===== src/rtl/uart_mem_ctrl_if.sv =====
// uart_mem_ctrl_if: bundles the uart_rx/uart_tx handshakes, the word-RAM
// port and the status flags of uart_mem_ctrl.
//   master : the sequencer (drives tx_*, mem_we/addr/wdata, recv_done, send_done)
//   slave  : the surroundings (uart_rx, uart_tx, RAM, top-level command)
interface uart_mem_ctrl_if #(
  parameter int AW = 9
) ();
  logic          mem2uart;
  logic          rx_dv;
  logic [7:0]    rx_byte;
  logic          tx_dv;
  logic [7:0]    tx_byte;
  logic          tx_active;
  logic          tx_done;
  logic          mem_we;
  logic [AW-1:0] mem_addr;
  logic [31:0]   mem_wdata;
  logic [31:0]   mem_rdata;
  logic          recv_done;
  logic          send_done;

  modport master (
    input  mem2uart, rx_dv, rx_byte, tx_active, tx_done, mem_rdata,
    output tx_dv, tx_byte, mem_we, mem_addr, mem_wdata, recv_done, send_done
  );

  modport slave (
    output mem2uart, rx_dv, rx_byte, tx_active, tx_done, mem_rdata,
    input  tx_dv, tx_byte, mem_we, mem_addr, mem_wdata, recv_done, send_done
  );
endinterface


===== src/rtl/uart_mem_ctrl.sv =====
// uart_mem_ctrl: sequencer between uart_rx, uart_tx and a single-port RAM of
// 32-bit words. Received bytes are packed little-endian into words and
// written to RAM; after mem2uart the RAM is read back and streamed byte by
// byte to uart_tx with a full tx_dv / tx_done handshake.
// Ports:
//   clk  : system clock, rising edge
//   rst  : asynchronous active-high reset
//   bus  : uart_mem_ctrl_if.master (rx strobe/byte, tx strobe/byte/busy/done,
//          RAM we/addr/wdata/rdata, mem2uart command, recv_done/send_done)
module uart_mem_ctrl #(
  parameter int RX_BYTES = 4096,
  parameter int TX_BYTES = 2048,
  parameter int MEM_SIZE = 512,
  parameter int AW       = 9
) (
  input  logic            clk,
  input  logic            rst,
  uart_mem_ctrl_if.master bus
);

  localparam logic [15:0] RX_LAST = 16'(RX_BYTES);
  localparam logic [15:0] TX_LAST = 16'(TX_BYTES);
  localparam logic [16:0] CAP     = 17'(MEM_SIZE * 4);

  typedef enum logic [2:0] {
    S_RECV, S_WAIT_CMD, S_RD_REQ, S_RD_WAIT, S_TX_LOAD, S_TX_WAIT, S_DONE
  } state_t;

  state_t        state_q, state_d;
  logic [15:0]   rx_cnt_q, rx_cnt_d;
  logic [15:0]   tx_cnt_q, tx_cnt_d;
  logic [31:0]   pack_q, pack_d;
  logic [31:0]   sreg_q, sreg_d;
  logic          tx_dv_q, tx_dv_d;
  logic [7:0]    tx_byte_q, tx_byte_d;
  logic          mem_we_q, mem_we_d;
  logic [AW-1:0] mem_addr_q, mem_addr_d;
  logic [31:0]   mem_wdata_q, mem_wdata_d;
  logic          recv_done_q, recv_done_d;
  logic          send_done_q, send_done_d;

  logic [15:0]   rx_cnt_inc, tx_cnt_inc;
  logic [1:0]    lane;
  logic [31:0]   packed_word;
  logic          in_cap;

  always_comb begin
    rx_cnt_inc  = rx_cnt_q + 16'd1;
    tx_cnt_inc  = tx_cnt_q + 16'd1;
    lane        = rx_cnt_q[1:0];
    in_cap      = {1'b0, rx_cnt_q} < CAP;
    // Lane 0 starts a fresh word, so upper lanes are zero until filled; this
    // also provides the zero padding of a trailing partial word.
    packed_word = ((lane == 2'd0) ? 32'h0 : pack_q)
                | (32'(bus.rx_byte) << {lane, 3'b000});

    state_d     = state_q;
    rx_cnt_d    = rx_cnt_q;
    tx_cnt_d    = tx_cnt_q;
    pack_d      = pack_q;
    sreg_d      = sreg_q;
    tx_dv_d     = 1'b0;
    tx_byte_d   = tx_byte_q;
    mem_we_d    = 1'b0;
    mem_addr_d  = mem_addr_q;
    mem_wdata_d = mem_wdata_q;
    recv_done_d = recv_done_q;
    send_done_d = send_done_q;

    case (state_q)
      S_RECV: begin
        if (bus.rx_dv) begin
          rx_cnt_d = rx_cnt_inc;
          pack_d   = packed_word;
          // Bytes past RAM capacity are counted but never written.
          if (in_cap && (lane == 2'd3 || rx_cnt_inc == RX_LAST)) begin
            mem_we_d    = 1'b1;
            mem_addr_d  = rx_cnt_q[AW+1:2];
            mem_wdata_d = packed_word;
          end
          if (rx_cnt_inc == RX_LAST) begin
            state_d     = S_WAIT_CMD;
            recv_done_d = 1'b1;
          end
        end
      end
      S_WAIT_CMD: begin
        if (bus.mem2uart) begin
          state_d    = S_RD_REQ;
          mem_addr_d = tx_cnt_q[AW+1:2];
        end
      end
      S_RD_REQ:  state_d = S_RD_WAIT;
      S_RD_WAIT: begin
        sreg_d  = bus.mem_rdata;
        state_d = S_TX_LOAD;
      end
      S_TX_LOAD: begin
        if (!bus.tx_active) begin
          tx_dv_d   = 1'b1;
          tx_byte_d = sreg_q[7:0];
          state_d   = S_TX_WAIT;
        end
      end
      S_TX_WAIT: begin
        if (bus.tx_done) begin
          tx_cnt_d = tx_cnt_inc;
          sreg_d   = {8'h00, sreg_q[31:8]};
          if (tx_cnt_inc == TX_LAST) begin
            state_d     = S_DONE;
            send_done_d = 1'b1;
          end else if (tx_cnt_inc[1:0] == 2'd0) begin
            state_d    = S_RD_REQ;
            mem_addr_d = tx_cnt_inc[AW+1:2];
          end else begin
            state_d = S_TX_LOAD;
          end
        end
      end
      S_DONE:  state_d = S_DONE;
      default: state_d = S_RECV;
    endcase
  end

  always_ff @(posedge clk or posedge rst) begin
    if (rst) begin
      state_q     <= S_RECV;
      rx_cnt_q    <= '0;
      tx_cnt_q    <= '0;
      tx_dv_q     <= 1'b0;
      tx_byte_q   <= '0;
      mem_we_q    <= 1'b0;
      mem_addr_q  <= '0;
      mem_wdata_q <= '0;
      recv_done_q <= 1'b0;
      send_done_q <= 1'b0;
    end else begin
      state_q     <= state_d;
      rx_cnt_q    <= rx_cnt_d;
      tx_cnt_q    <= tx_cnt_d;
      tx_dv_q     <= tx_dv_d;
      tx_byte_q   <= tx_byte_d;
      mem_we_q    <= mem_we_d;
      mem_addr_q  <= mem_addr_d;
      mem_wdata_q <= mem_wdata_d;
      recv_done_q <= recv_done_d;
      send_done_q <= send_done_d;
    end
  end

  // Byte packer and transmit shift register carry data only.
  always_ff @(posedge clk) begin
    pack_q <= pack_d;
    sreg_q <= sreg_d;
  end

  assign bus.tx_dv     = tx_dv_q;
  assign bus.tx_byte   = tx_byte_q;
  assign bus.mem_we    = mem_we_q;
  assign bus.mem_addr  = mem_addr_q;
  assign bus.mem_wdata = mem_wdata_q;
  assign bus.recv_done = recv_done_q;
  assign bus.send_done = send_done_q;

endmodule


===== src/flat_wrapper.sv =====
// flat-port wrapper written by rule: the top's interface ports become plain ports
module uart_mem_ctrl_flat 
#(
  parameter int RX_BYTES = 4096,
  parameter int TX_BYTES = 2048,
  parameter int MEM_SIZE = 512,
  parameter int AW       = 9
)
  (clk, rst, bus_mem2uart, bus_rx_dv, bus_rx_byte, bus_tx_active, bus_tx_done, bus_mem_rdata, bus_tx_dv, bus_tx_byte, bus_mem_we, bus_mem_addr, bus_mem_wdata, bus_recv_done, bus_send_done);
  uart_mem_ctrl_if #(.AW(AW)) bus_i ();
  input  logic clk;
  input  logic rst;
  input wire logic [$bits(bus_i.mem2uart)-1:0] bus_mem2uart;
  input wire logic [$bits(bus_i.rx_dv)-1:0] bus_rx_dv;
  input wire logic [$bits(bus_i.rx_byte)-1:0] bus_rx_byte;
  input wire logic [$bits(bus_i.tx_active)-1:0] bus_tx_active;
  input wire logic [$bits(bus_i.tx_done)-1:0] bus_tx_done;
  input wire logic [$bits(bus_i.mem_rdata)-1:0] bus_mem_rdata;
  output wire logic [$bits(bus_i.tx_dv)-1:0] bus_tx_dv;
  output wire logic [$bits(bus_i.tx_byte)-1:0] bus_tx_byte;
  output wire logic [$bits(bus_i.mem_we)-1:0] bus_mem_we;
  output wire logic [$bits(bus_i.mem_addr)-1:0] bus_mem_addr;
  output wire logic [$bits(bus_i.mem_wdata)-1:0] bus_mem_wdata;
  output wire logic [$bits(bus_i.recv_done)-1:0] bus_recv_done;
  output wire logic [$bits(bus_i.send_done)-1:0] bus_send_done;
  assign bus_i.mem2uart = bus_mem2uart;
  assign bus_i.rx_dv = bus_rx_dv;
  assign bus_i.rx_byte = bus_rx_byte;
  assign bus_i.tx_active = bus_tx_active;
  assign bus_i.tx_done = bus_tx_done;
  assign bus_i.mem_rdata = bus_mem_rdata;
  assign bus_tx_dv = bus_i.tx_dv;
  assign bus_tx_byte = bus_i.tx_byte;
  assign bus_mem_we = bus_i.mem_we;
  assign bus_mem_addr = bus_i.mem_addr;
  assign bus_mem_wdata = bus_i.mem_wdata;
  assign bus_recv_done = bus_i.recv_done;
  assign bus_send_done = bus_i.send_done;
  uart_mem_ctrl #(.RX_BYTES(RX_BYTES), .TX_BYTES(TX_BYTES), .MEM_SIZE(MEM_SIZE), .AW(AW)) u_core (.clk(clk), .rst(rst), .bus(bus_i));
endmodule

===== config.mk =====
export PLATFORM = asap7
export DESIGN_NAME = uart_mem_ctrl_flat
export DESIGN_NICKNAME = d
export VERILOG_FILES = /design/src/rtl/uart_mem_ctrl_if.sv /design/src/rtl/uart_mem_ctrl.sv /design/src/flat_wrapper.sv
export SDC_FILE = /design/constraint.sdc
export NUM_CORES = 1
export LEC_CHECK = 0
export BUFFER_PORTS_ARGS = -buffer_cell BUFx4_ASAP7_75t_R
export CAP_MARGIN = 0
export CORE_AREA = 1 1 15.1 15.3
export CORNER = TC
export CTS_BUF_LIST = BUFx8_ASAP7_75t_R
export DETAILED_ROUTE_END_ITERATION = 10
export DIE_AREA = 0 0 16.1 16.3
export GPL_TIMING_DRIVEN = 0
export HOLD_SLACK_MARGIN = 3.0
export PLACE_DENSITY = 0.78
export SYNTH_ARGS = -nofsm -noshare
export SYNTH_HDL_FRONTEND = slang
export SYNTH_SLANG_ARGS = --single-unit

===== constraint.sdc =====
# times in ps, capacitances in fF
create_clock -name clk -period 356 [get_ports clk]
set_clock_uncertainty 10 [all_clocks]
set_input_delay 35.6 -clock clk [delete_from_list [all_inputs] [get_ports clk]]
set_output_delay 35.6 -clock clk [all_outputs]
set_load 2 [all_outputs]

* Word-level counts from Yosys, hierarchy flattened
Index checks and enable logic that the tools add are counted.
** Word-level totals
- Flip-flop bits (word level) :: 152
- Output and inout bits :: 53
** Cells by class
- Bitwise gates (word level) :: 2
- Equal/unequal tests :: 17
- Muxes and demuxes :: 23
- Order comparisons :: 1
- Shift-type cells :: 1
- Reduce and logical (&&, ||, !) cells :: 16
- Add/sub/neg operators :: 2
** Operator list (count)
- 32-bit 2-to-1 mux :: 2
- 32-bit case mux with 2 select lines :: 1
- 9-bit 2-to-1 mux :: 6
- 16-bit by 1-bit adder with 16-bit output (second input constant) :: 2
- 32-bit OR :: 1
- 8-bit by 5-bit left shift with 32-bit output :: 1
- 9-bit case mux with 3 select lines :: 1
- 3-bit 2-to-1 mux :: 7
- 3-bit case mux with 7 select lines :: 1
- 16-bit by 12-bit equality test with 1-bit output (second input constant) :: 1
- 16-bit by 13-bit equality test with 1-bit output (second input constant) :: 1
- 16-bit by 12-bit < comparator with 1-bit output (second input constant) :: 1
- 2-bit inequality test (second input constant) :: 5
- 3-bit equality test (second input constant) :: 3
- 3-bit AND reduction :: 3
- 2-bit AND reduction :: 4
- 7-bit AND reduction :: 1
- 3-bit by 2-bit equality test with 1-bit output (second input constant) :: 2
- 2-bit by 1-bit inequality test with 1-bit output (second input constant) :: 3
- 1-bit 2-to-1 mux :: 5
- 5-bit AND reduction :: 1
- 2-bit zero test :: 2
- 3-bit by 1-bit equality test with 1-bit output (second input constant) :: 1
- 3-bit zero test :: 1
- 6 further kinds :: 6

* Depth between registers and ports, before layout
Gate-level depths: netlist of run 1.
- Depth after elaboration :: 7
- Depth in mapped cells :: 8
- Mapped depth without buffers :: 6

* Least setup slack after synthesis of run 1
No wires, ideal clock.
- Path kind :: reg-to-reg
- Start :: reg u_core.tx_cnt_q[0]
- End :: reg u_core.mem_addr_q[0] (netlist: u_core.bus.mem_addr[0])
- Cell stages (with the launch flop) :: 8
- Setup time :: 27.3 ps
- Data required time :: 318.7 ps
- Period minus slack after synthesis :: 356.7 ps
- Slack :: -0.7 ps
- Arrival time :: 319.4 ps
- Cells stage by stage :: DFFASRHQNx1 -> OR4x1 -> BUFx6f -> OR5x1 -> AO32x2 -> AO21x2 -> AO21x2 -> OAI22x1
** On the way
- Longest elaborated chain between the ends :: 5
** RTL lines
- start: declaration :: line uart_mem_ctrl.sv:31 : logic [15:0] tx_cnt_q, tx_cnt_d;
- start signal: assignment :: line uart_mem_ctrl.sv:140 : tx_cnt_q <= tx_cnt_d;
- 16-bit by 1-bit adder with 16-bit output * :: line uart_mem_ctrl.sv:49 : tx_cnt_inc = tx_cnt_q + 16'd1;
- parallel branches: the longest is 4 deep, another holds 16-bit by 12-bit equality test with 1-bit output
- end signal: assignment :: line uart_mem_ctrl.sv:144 : mem_addr_q <= mem_addr_d;
- end: declaration :: line uart_mem_ctrl.sv:37 : logic [AW-1:0] mem_addr_q, mem_addr_d;
Mark *: on every way between the ends. The select of a mux whose other input is x is not followed.
A chain may end at the register's enable or synchronous reset.

* Worst setup path after layout of run 1
- Start :: reg u_core.tx_cnt_q[8]
- End :: reg u_core.mem_addr_q[1] (netlist: u_core.bus.mem_addr[1])
** On the way
- Longest elaborated chain between the ends :: 4
** RTL lines
- 16-bit by 1-bit adder with 16-bit output :: line uart_mem_ctrl.sv:49
- 16-bit by 12-bit equality test with 1-bit output :: line uart_mem_ctrl.sv:109 : if (tx_cnt_inc == TX_LAST) begin
- 2-bit inequality test (no source line)
- 7-bit AND reduction (no source line)
No other way between the ends.

==> results of run 1 <==
worst max path at each step:
stage / from / end / slack, ps
after floorplan: u_core.tx_cnt_q[0] / u_core.bus.mem_addr[0] / -0.7
after global placement: u_core.tx_cnt_q[0] / u_core.bus.mem_addr[0] / -25
after detailed placement: u_core.tx_cnt_q[0] / u_core.bus.mem_addr[3] / -25
after CTS: u_core.tx_cnt_q[1] / u_core.bus.mem_addr[2] / -2
after global routing: u_core.tx_cnt_q[1] / u_core.bus.mem_addr[2] / -2
final: u_core.tx_cnt_q[8] / u_core.bus.mem_addr[1] / 5
cells in the mapped netlist (all sizes together):
cell type,instances,area (um2)
AND2,20,1.750
AND3,27,2.362
AND4,3,0.3208
AO21,65,5.745
AO22,8,1.050
AO221,1,0.1458
AO31,1,0.2333
AO32,9,1.064
AOI21,57,6.648
AOI211,1,0.1750
BUF,40,3.091
DFFASRHQN,88,33.36
DFFHQN,64,18.66
INV,74,3.237
NAND2,65,5.686
NOR2,33,2.887
OA21,21,2.143
OA211,39,4.549
OA22,2,0.2916
OAI21,20,2.333
OAI22,1,0.1458
OR2,13,1.166
OR3,22,1.925
OR4,10,1.021
OR5,1,0.1166
TIEHI,1,0.04374
XNOR2,14,2.245
XOR2,17,2.726
state kept, by name (all words and copies together), names as in the netlist, 3 cells and up:
register	cells
u_core.bus.tx_byte	8
u_core.bus.mem_wdata	32
u_core.rx_cnt_q	16
u_core.pack_q	32
u_core.sreg_q	32
u_core.bus.mem_addr	9
u_core.state_q	3
u_core.tx_cnt_q	16
repair_timing:
action	4_1_cts	5_1_grt
gates resized for setup	2	0
pin swaps	4	4
setup buffers	4	7
hold buffers	18	0
endpoints found under the hold margin	51	0
setup endpoints to repair	10	9
metal layers:
| metal | vias up | global-route usage, % | part of all wire (%) |
|---|---|---|---|
| M7 | - | 0 | 0 |
| M6 | 0 | 0 | 0 |
| M5 | 0 | 2.472 | 3.3 |
| M4 | 74 | 2.623 | 9.2 |
| M3 | 425 | 18.18 | 48 |
| M2 | 3924 | 22.44 | 39 |
| M1 | 2802 | - | - |
stage by stage:
stage               instance area [um2]  total power [mW]  utilization, %  worst slack, ps  instances
floorplan                         108.9             1.617               -          -0.7080        804
global placement                  122.0             1.754           61.87           -25.42       1006
detailed placement                122.4             1.764           62.11           -25.17       1007
CTS                               128.6             2.152           65.24           -1.570       1061
global route                      129.2             2.234           65.55           -1.929       1068
finish                            129.2             2.159           65.55            5.051       1068
power by group:
group	total (mW)	switching [mW]	internal [mW]
sequential	0.878	0.129	0.749
combinational	0.899	0.450	0.448
clock	0.383	0.201	0.182
worst max-delay path: cells and delay by family, from the launching register on:
kind | cells | cell delay, ps
DFF | 1 | 78
AOI/OAI and AO/OA | 4 | 132
and+or+nand+nor | 2 | 109
final cells by class:
| class | count | share of cell area [%] |
|---|---|---|
| sequential | 152 | 40.26 |
| multi-input combinational | 450 | 36.18 |
| timing repair buffer | 128 | 9.840 |
| tie | 88 | 2.979 |
| inverter | 74 | 2.539 |
| buffer | 40 | 2.392 |
| tap | 104 | 2.347 |
| clock buffer | 17 | 2.302 |
| clock inverter | 15 | 1.162 |
kinds of logic after synthesis:
group	Yosys count	synth area share, %
AOI/OAI and AO/OA	225	23.33
and+or+nand+nor	194	16.39
DFF	152	49.49
buffers and inverters	114	6.019
xor gates and xnor gates	31	4.730
other	1	0.04161
==> results.md, run 1 <==
* CTS root buffer: BUFx8
* Worst r2r src: u_core.tx_cnt_q[8]
* Worst setup SP type: flip-flop
* Min Hold Slack at 7.458 ps
* Most frequent cells in the layout: 99 x BUFx4, 88 x DFFASRHQNx1, 88 x TIEHIx1
* Reg2Reg Capture Point: u_core.bus.mem_addr[1]
* Setup Viol. Count Final at 0
* Average wire per standard cell at 1.823 um
* IO Port Bufs at 98
* Clock-pin slew on the worst setup and hold paths at 18 ps
* Area of the multi-input gates at 46.74 um2
* First-pass DRT Iterations at 4
* Filler Cells Inserted at 1034
* Setup_tns at 0 ps
* Crit Path Class: flip-flop to flip-flop
* Number of cell rows at 52
* Vias/cell at 6.765
* Largest net degree at the start of global routing at 47
* Max VDD drop at 4972 uV
* Slowest cell on crit path: DFFASRHQNx1
* Area of the mapped netlist at 105.1 um2
* ANT nets after route at 0
* # DRC at 0
* Die height at 16.30 um
* M4 wire len at 180 um
* Pwr/cell area at 16710 nW/um2
* Vias in the first global route at 6736
* Clock Latency Late Sink at 63 ps
* DP HPWL at 1450 um
* Slew Limit Fails at 0
* # diodes at 0
* Crit path DAT at 386 ps
* Crit-path max cell delay at 78 ps
* R2r setup slk at 5 ps
* Worst reg2reg path depth at 6
* Initial core utilization at 53.33%
* Rel. slew slack at 54.18%
* Final nets at 997
* Total track usage at 9.313%
* Ratio of final minimum period to clock period at 98.58%
* CTS sink count at 152
* Fin crit period at 350.9 ps
* Sequential Area at 52.02 um2
* Worst Max-Slew Pin Slew at 146.6 ps
* CP Max Fanout at 7
* CTS tree: done
* Seq cells post-synth at 152
* Min-Delay Path Class: input port to asynchronous set/reset pin
* Wl on M2 at 765 um
* Routed WL at 1947 um
* Yosys Warn Count at 1
* Core region area at 197.1 um2
* Unique masters post-synth at 34
* Syn-to-layout area delta at 22.91%
* Outcome: finished, final reports clean
* Max-cap viol count at 0
* Top achievable clock speed at 2849 MHz
* M3 wire length at 936 um
* Die W at 16.10 um
* Hold Fails Final Rpt at 0
* Longest Clk Path Bufs at 2
* Via count at 7225
* Global route total overflow at 0
* Proportion of synthesized chip area in sequential cells at 49.49%
* Syn Inst Count at 717
* Most common cell after layout, fill and taps aside: BUFx4
* Critical Path Sink Type: flip-flop
* CTS Buf Count at 17
* CP Cell Sequence: OR4x1, OR5x1, AO32x2, AO21x2, OA211x2, AOI21x1
* Share of cells above drive strength 1 at 34.65%
* Global-route wire length before repair at 3194 um
* DR iter-0 viols at 245
* Leakage power at 106.9 nW
* Final Wtd Congestion at 0.5496
* H-tree levels at 4
* WP data required at 391 ps
* Synth Area per Inst at 0.1466 um2
* Die area at 262.4 um2
* I/O Pins at 99
No activity file was read; power rests on OpenSTA's default activity.
==> run 2: changes to the inputs <==
--- a/config.mk
+++ b/config.mk
@@ -15,6 +15,7 @@
 export GPL_TIMING_DRIVEN = 0
 export HOLD_SLACK_MARGIN = 3.0
 export PLACE_DENSITY = 0.78
+export RECOVER_POWER = 50
 export SYNTH_ARGS = -nofsm -noshare
 export SYNTH_HDL_FRONTEND = slang
 export SYNTH_SLANG_ARGS = --single-unit
==> results.md, run 2 (synthesized netlist as in run 1, its figures left out) <==
* Setup Viol. Count Final at 0
* Sequential Area at 52.02 um2
* I/O Pins at 99
* Most common cell after layout, fill and taps aside: BUFx4
* Die height at 16.30 um
* # DRC at 0
* # diodes at 0
* Pwr/cell area at 16770 nW/um2
* Core region area at 197.1 um2
* Initial core utilization at 53.33%
* Outcome: finished with violations
* Clock Latency Late Sink at 64 ps
* Max-cap viol count at 0
* Vias in the first global route at 6736
* Largest net degree at the start of global routing at 47
* Longest Clk Path Bufs at 2
* CTS Buf Count at 17
* Filler Cells Inserted at 1035
* Global-route wire length before repair at 3194 um
* Final Wtd Congestion at 0.5496
* Vias/cell at 6.797
* Crit-path max cell delay at 78 ps
* Slew Limit Fails at 44
* IO Port Bufs at 98
* Via count at 7259
* Critical Path Sink Type: flip-flop
* Most frequent cells in the layout: 99 x BUFx4, 88 x DFFASRHQNx1, 88 x TIEHIx1
* CTS tree: done
* Final nets at 997
* Worst Setup SP: u_core.tx_cnt_q[8]
* Slowest cell on crit path: DFFASRHQNx1
* Rel. slew slack at -13.90%
* WP buf/inv at 0
* Die W at 16.10 um
* Fin crit period at 350.7 ps
* H-tree levels at 4
* Leakage power at 106.2 nW
* CTS root buffer: BUFx8
* ANT nets after route at 0
* DR iter-0 viols at 249
* Min Hold Slack at 9.792 ps
* Number of cell rows at 52
* Average wire per standard cell at 1.828 um
* Setup_tns at 0 ps
* Global route total overflow at 0
* First-pass DRT Iterations at 4
* Place WS at -25.17 ps
* Failing checks: max-slew violations
* Fin area at 128.8 um2
* Hold Startpoint: bus_mem_rdata[28]
* CP Max Fanout at 7
* Setup WS post-layout at 5.293 ps
* Area of the multi-input gates at 46.74 um2
* R2r setup slk at 5 ps
* Final Util at 65.35%
* Crit Path Class: flip-flop to flip-flop
* Max VDD drop at 4976 uV
* Worst r2r src: u_core.tx_cnt_q[8]
* Hold Fails Final Rpt at 0
* Clock-pin slew on the worst setup and hold paths at 17 ps
* Syn-to-layout area delta at 22.54%
* Worst setup SP type: flip-flop
* WP data required at 391 ps
* Die area at 262.4 um2
* Delay-heaviest family, CP: compound AO/OA/AOI/OAI gates
* CP Cell Sequence: OR4x1, OR5x1, AO32x2, AO21x2, OA211x2, AOI21x1
* DP HPWL at 1450 um
* Routed WL at 1952 um
* Total track usage at 9.313%
* Area after DPL at 122.4 um2
* Worst Max-Slew Pin Slew at 364.5 ps
* Top achievable clock speed at 2851 MHz
* Min-Delay Path Class: input port to flip-flop
* Share of cells above drive strength 1 at 34.54%
* CTS sink count at 152
* Ratio of final minimum period to clock period at 98.51%
* Crit path DAT at 386 ps
==> run 2: cell types whose count changed in the layout (fill, tap and decap cells not counted) <==
| cell | delta |
|---|---|
| BUFx2 | +1 |
| BUFx24 | -1 |
| INVx1 | +1 |
| INVx3 | -1 |
==> run 2: stage by stage <==
| step | instances | total power [mW] |
|---|---|---|
| after floorplan | 804 | 1.617 |
| after global placement | 1006 | 1.754 |
| after detailed placement | 1007 | 1.764 |
| after CTS | 1061 | 2.152 |
| after global routing | 1068 | 2.233 |
| final | 1068 | 2.160 |
==> run 2: path summary, 6_finish.rpt <==
check,end,depth (start not counted)
setup reg to reg,u_core.bus.mem_addr[1],6
setup / recovery,u_core.bus.mem_addr[1],6
min in group asynchronous,u_core.bus.mem_wdata[6],3
hold / removal,u_core.sreg_q[28],3
max in group asynchronous,u_core.bus.mem_addr[1],4
hold reg to reg,u_core.sreg_q[9],1
==> run 2: layout make-up <==
type,instances,share of cell area (%)
Inverter,74,2.524
Multi-Input combinational cell,450,36.29
Timing Repair Buffer,128,9.587
Clock inverter,15,1.166
Tie cell,88,2.988
Clock buffer,17,2.309
Sequential cell,152,40.38
Buffer,40,2.400
Tap cell,104,2.354
==> run 2: timing repair <==
item,CTS,global route
setup buffers,4,7
pin swaps,4,4
endpoints found under the hold margin,51,0
hold buffers,18,0
resized for setup,2,0
setup endpoints to repair,10,9
==> run 2: tightest hold or removal path, delay by kind of cell <==
family	cells	cell delay [ps]
buf+inv	2	39
compound gates	1	23
==> run 2: per-layer routing <==
metal / track usage (%) / part of all wire [%] / wire (um) / vias up
M3: 18.18 / 48 / 936 / 408
M5: 2.472 / 3.3 / 64 / 0
M1: - / - / - / 2802
M2: 22.44 / 40 / 778 / 3978
M6: 0 / 0 / 0 / 0
M4: 2.623 / 8.9 / 173 / 71
M7: 0 / 0 / 0 / -
==> run 2: power breakdown <==
part           internal [mW]  total [mW]  switching (mW)
logic                  0.447       0.898           0.451
clock network          0.182       0.384           0.202
registers              0.749       0.878           0.129
==> run 3: changes to the inputs <==
--- a/config.mk
+++ b/config.mk
@@ -13,7 +13,6 @@
 export DETAILED_ROUTE_END_ITERATION = 10
 export DIE_AREA = 0 0 16.1 16.3
 export GPL_TIMING_DRIVEN = 0
-export HOLD_SLACK_MARGIN = 3.0
 export PLACE_DENSITY = 0.78
 export RECOVER_POWER = 50
 export SYNTH_ARGS = -nofsm -noshare
==> constraint.sdc (replaced) <==
# times in ps, capacitances in fF
create_clock -name clk -period 290 [get_ports clk]
set_clock_uncertainty 10 [all_clocks]
set_input_delay 29 -clock clk [delete_from_list [all_inputs] [get_ports clk]]
set_output_delay 29 -clock clk [all_outputs]
set_load 2 [all_outputs]
==> results.md, run 3 (synthesized netlist as in run 1, its figures left out) <==
* Outcome: finished with violations
* Failing checks: negative setup slack
* Fin crit period at 334.7 ps
* # diodes at 0
* Final Util at 67.78%
* RSZ-0062 raised after global routing: true
* Share of cells above drive strength 1 at 38.22%
* Initial core utilization at 53.33%
* M3 wire length at 1015 um
* Worst reg2reg path depth at 7
* Layout Cells excl Fill at 1106
* Core region area at 197.1 um2
* Worst r2r src: u_core.tx_cnt_q[7]
* Clock Latency Late Sink at 63 ps
* Max-cap viol count at 0
* CP Max Fanout at 7
* Vias in the first global route at 6991
* Final nets at 1035
* First-pass DRT Iterations at 5
* Total track usage at 9.452%
* Longest Clk Path Bufs at 2
* ANT nets after route at 0
* Top achievable clock speed at 2987 MHz
* R2r setup slk at -45 ps
* Hold Fails Final Rpt at 0
* I/O Pins at 99
* Average wire per standard cell at 1.814 um
* Number of cell rows at 52
* Clock-pin slew on the worst setup and hold paths at 17 ps
* Pwr/cell area at 20610 nW/um2
* Crit path DAT at 369 ps
* CTS tree: done
* CTS Buf Count at 17
* Setup_tns at -418.3 ps
* Worst Max-Slew Pin Slew at 220.5 ps
* Place WS at -87.29 ps
* Cell total after placement at 1008
* CTS root buffer: BUFx8
* Setup Viol. Count Final at 12
* Crit Path Class: flip-flop to flip-flop
* Syn-to-layout area delta at 27.10%
* Ratio of final minimum period to clock period at 115.4%
* Leakage power at 115.3 nW
* Max VDD drop at 6091 uV
* Vias/cell at 6.612
* Final Wtd Congestion at 0.5585
* Routed WL at 2006 um
* IO Port Bufs at 98
* DP HPWL at 1457 um
* Die area at 262.4 um2
* WP data required at 324 ps
* M4 wire len at 173 um
* Global-route wire length before repair at 3243 um
* Reg2Reg Capture Point: u_core.bus.mem_addr[1]
* Rel. slew slack at 31.08%
* Worst setup SP type: flip-flop
* Largest net degree at the start of global routing at 36
* Critical Path Sink Type: flip-flop
* Die W at 16.10 um
* Setup WS post-layout at -44.74 ps
* Most common cell after layout, fill and taps aside: BUFx4
* Die height at 16.30 um
* # DRC at 0
* DR iter-0 viols at 208
* Most frequent cells in the layout: 98 x BUFx4, 88 x DFFASRHQNx1, 88 x TIEHIx1
* Global route total overflow at 0
* Tot Pwr at 2.753 mW
* Wl on M2 at 750 um
* Slew Limit Fails at 0
* Min-Delay Path Class: input port to flip-flop
* Critical Path End: u_core.bus.mem_addr[1]
* Via count at 7313
* H-tree levels at 4
* CTS sink count at 152
* Worst Setup SP: u_core.tx_cnt_q[7]
==> run 3: cell count changes in the layout (fill, tap and decap cells not counted), moves of 5 or more <==
cell and delta:
NAND2x1 -5, INVx2 +5, NAND2x2 +5, BUFx3 +48
BUFx6f +5, BUFx2 -17
==> run 3: where the power goes <==
group          total [mW]  leakage (nW)  switching (mW)  internal, mW
combinational        1.24          79.9           0.602         0.633
clock               0.460          5.35           0.233         0.227
sequential           1.06          30.1           0.138         0.919
==> run 3: cell type report <==
| cell class | count | area [um2] |
|---|---|---|
| plain buffers | 37 | 3.251 |
| fillers | 1026 | 63.51 |
| multi-input cells | 450 | 47.65 |
| inverters | 74 | 3.324 |
| repair buffers | 169 | 16.33 |
| clock inverters | 14 | 1.006 |
| well taps | 104 | 3.033 |
| clock buffers | 18 | 3.149 |
| tie cells | 88 | 3.849 |
| flip-flops and latches | 152 | 52.02 |
==> run 3: critical path, cell delays in order (launching register included) <==
cell,delay [ps]
DFFASRHQNx1,61
BUFx6f,23
OR4x1,36
OR5x1,52
AO32x2,45
AO21x2,35
OA211x2,38
AOI21x1,13
==> run 3: what timing repair did <==
item,4_1_cts,5_1_grt
hold buffers,19,0
resized for setup,26,13
pin swaps,22,25
setup buffers,37,14
setup endpoints to repair,70,88
hold endpoints to repair,41,0
==> run 3: how the worst min path moves through the flow <==
stage                      startpoint           endpoint  slack, ps  cells past startpoint
floorplan              bus_rx_byte[0]   u_core.pack_q[0]         27                      1
global placement    u_core.sreg_q[11]  u_core.sreg_q[11]         42                      1
detailed placement  u_core.sreg_q[11]  u_core.sreg_q[11]         42                      1
CTS                 bus_mem_rdata[30]  u_core.sreg_q[30]          3                      3
global route        bus_mem_rdata[29]  u_core.sreg_q[29]        0.9                      3
finish              bus_mem_rdata[27]  u_core.sreg_q[27]          3                      3
==> run 3: through the flow <==
| step | area [um2] | hold slack (ps) |
|---|---|---|
| 3_5_place_dp | 123.0 | 42.17 |
| 4_1_cts | 132.5 | 2.743 |
| 6_report | 133.6 | 3.340 |
| 5_1_grt | 133.6 | 0.8796 |
| 3_3_place_gp | 122.4 | 41.62 |
| 2_1_floorplan | 109.3 | 27.20 |
==> run 3: layer usage <==
| metal | vias up | global-route usage [%] | part of all wire [%] |
|---|---|---|---|
| M7 | - | 0 | 0 |
| M6 | 0 | 0 | 0 |
| M5 | 0 | 2.613 | 3.3 |
| M4 | 72 | 2.875 | 8.6 |
| M3 | 374 | 19.68 | 51 |
| M2 | 3989 | 20.99 | 37 |
| M1 | 2878 | - | - |
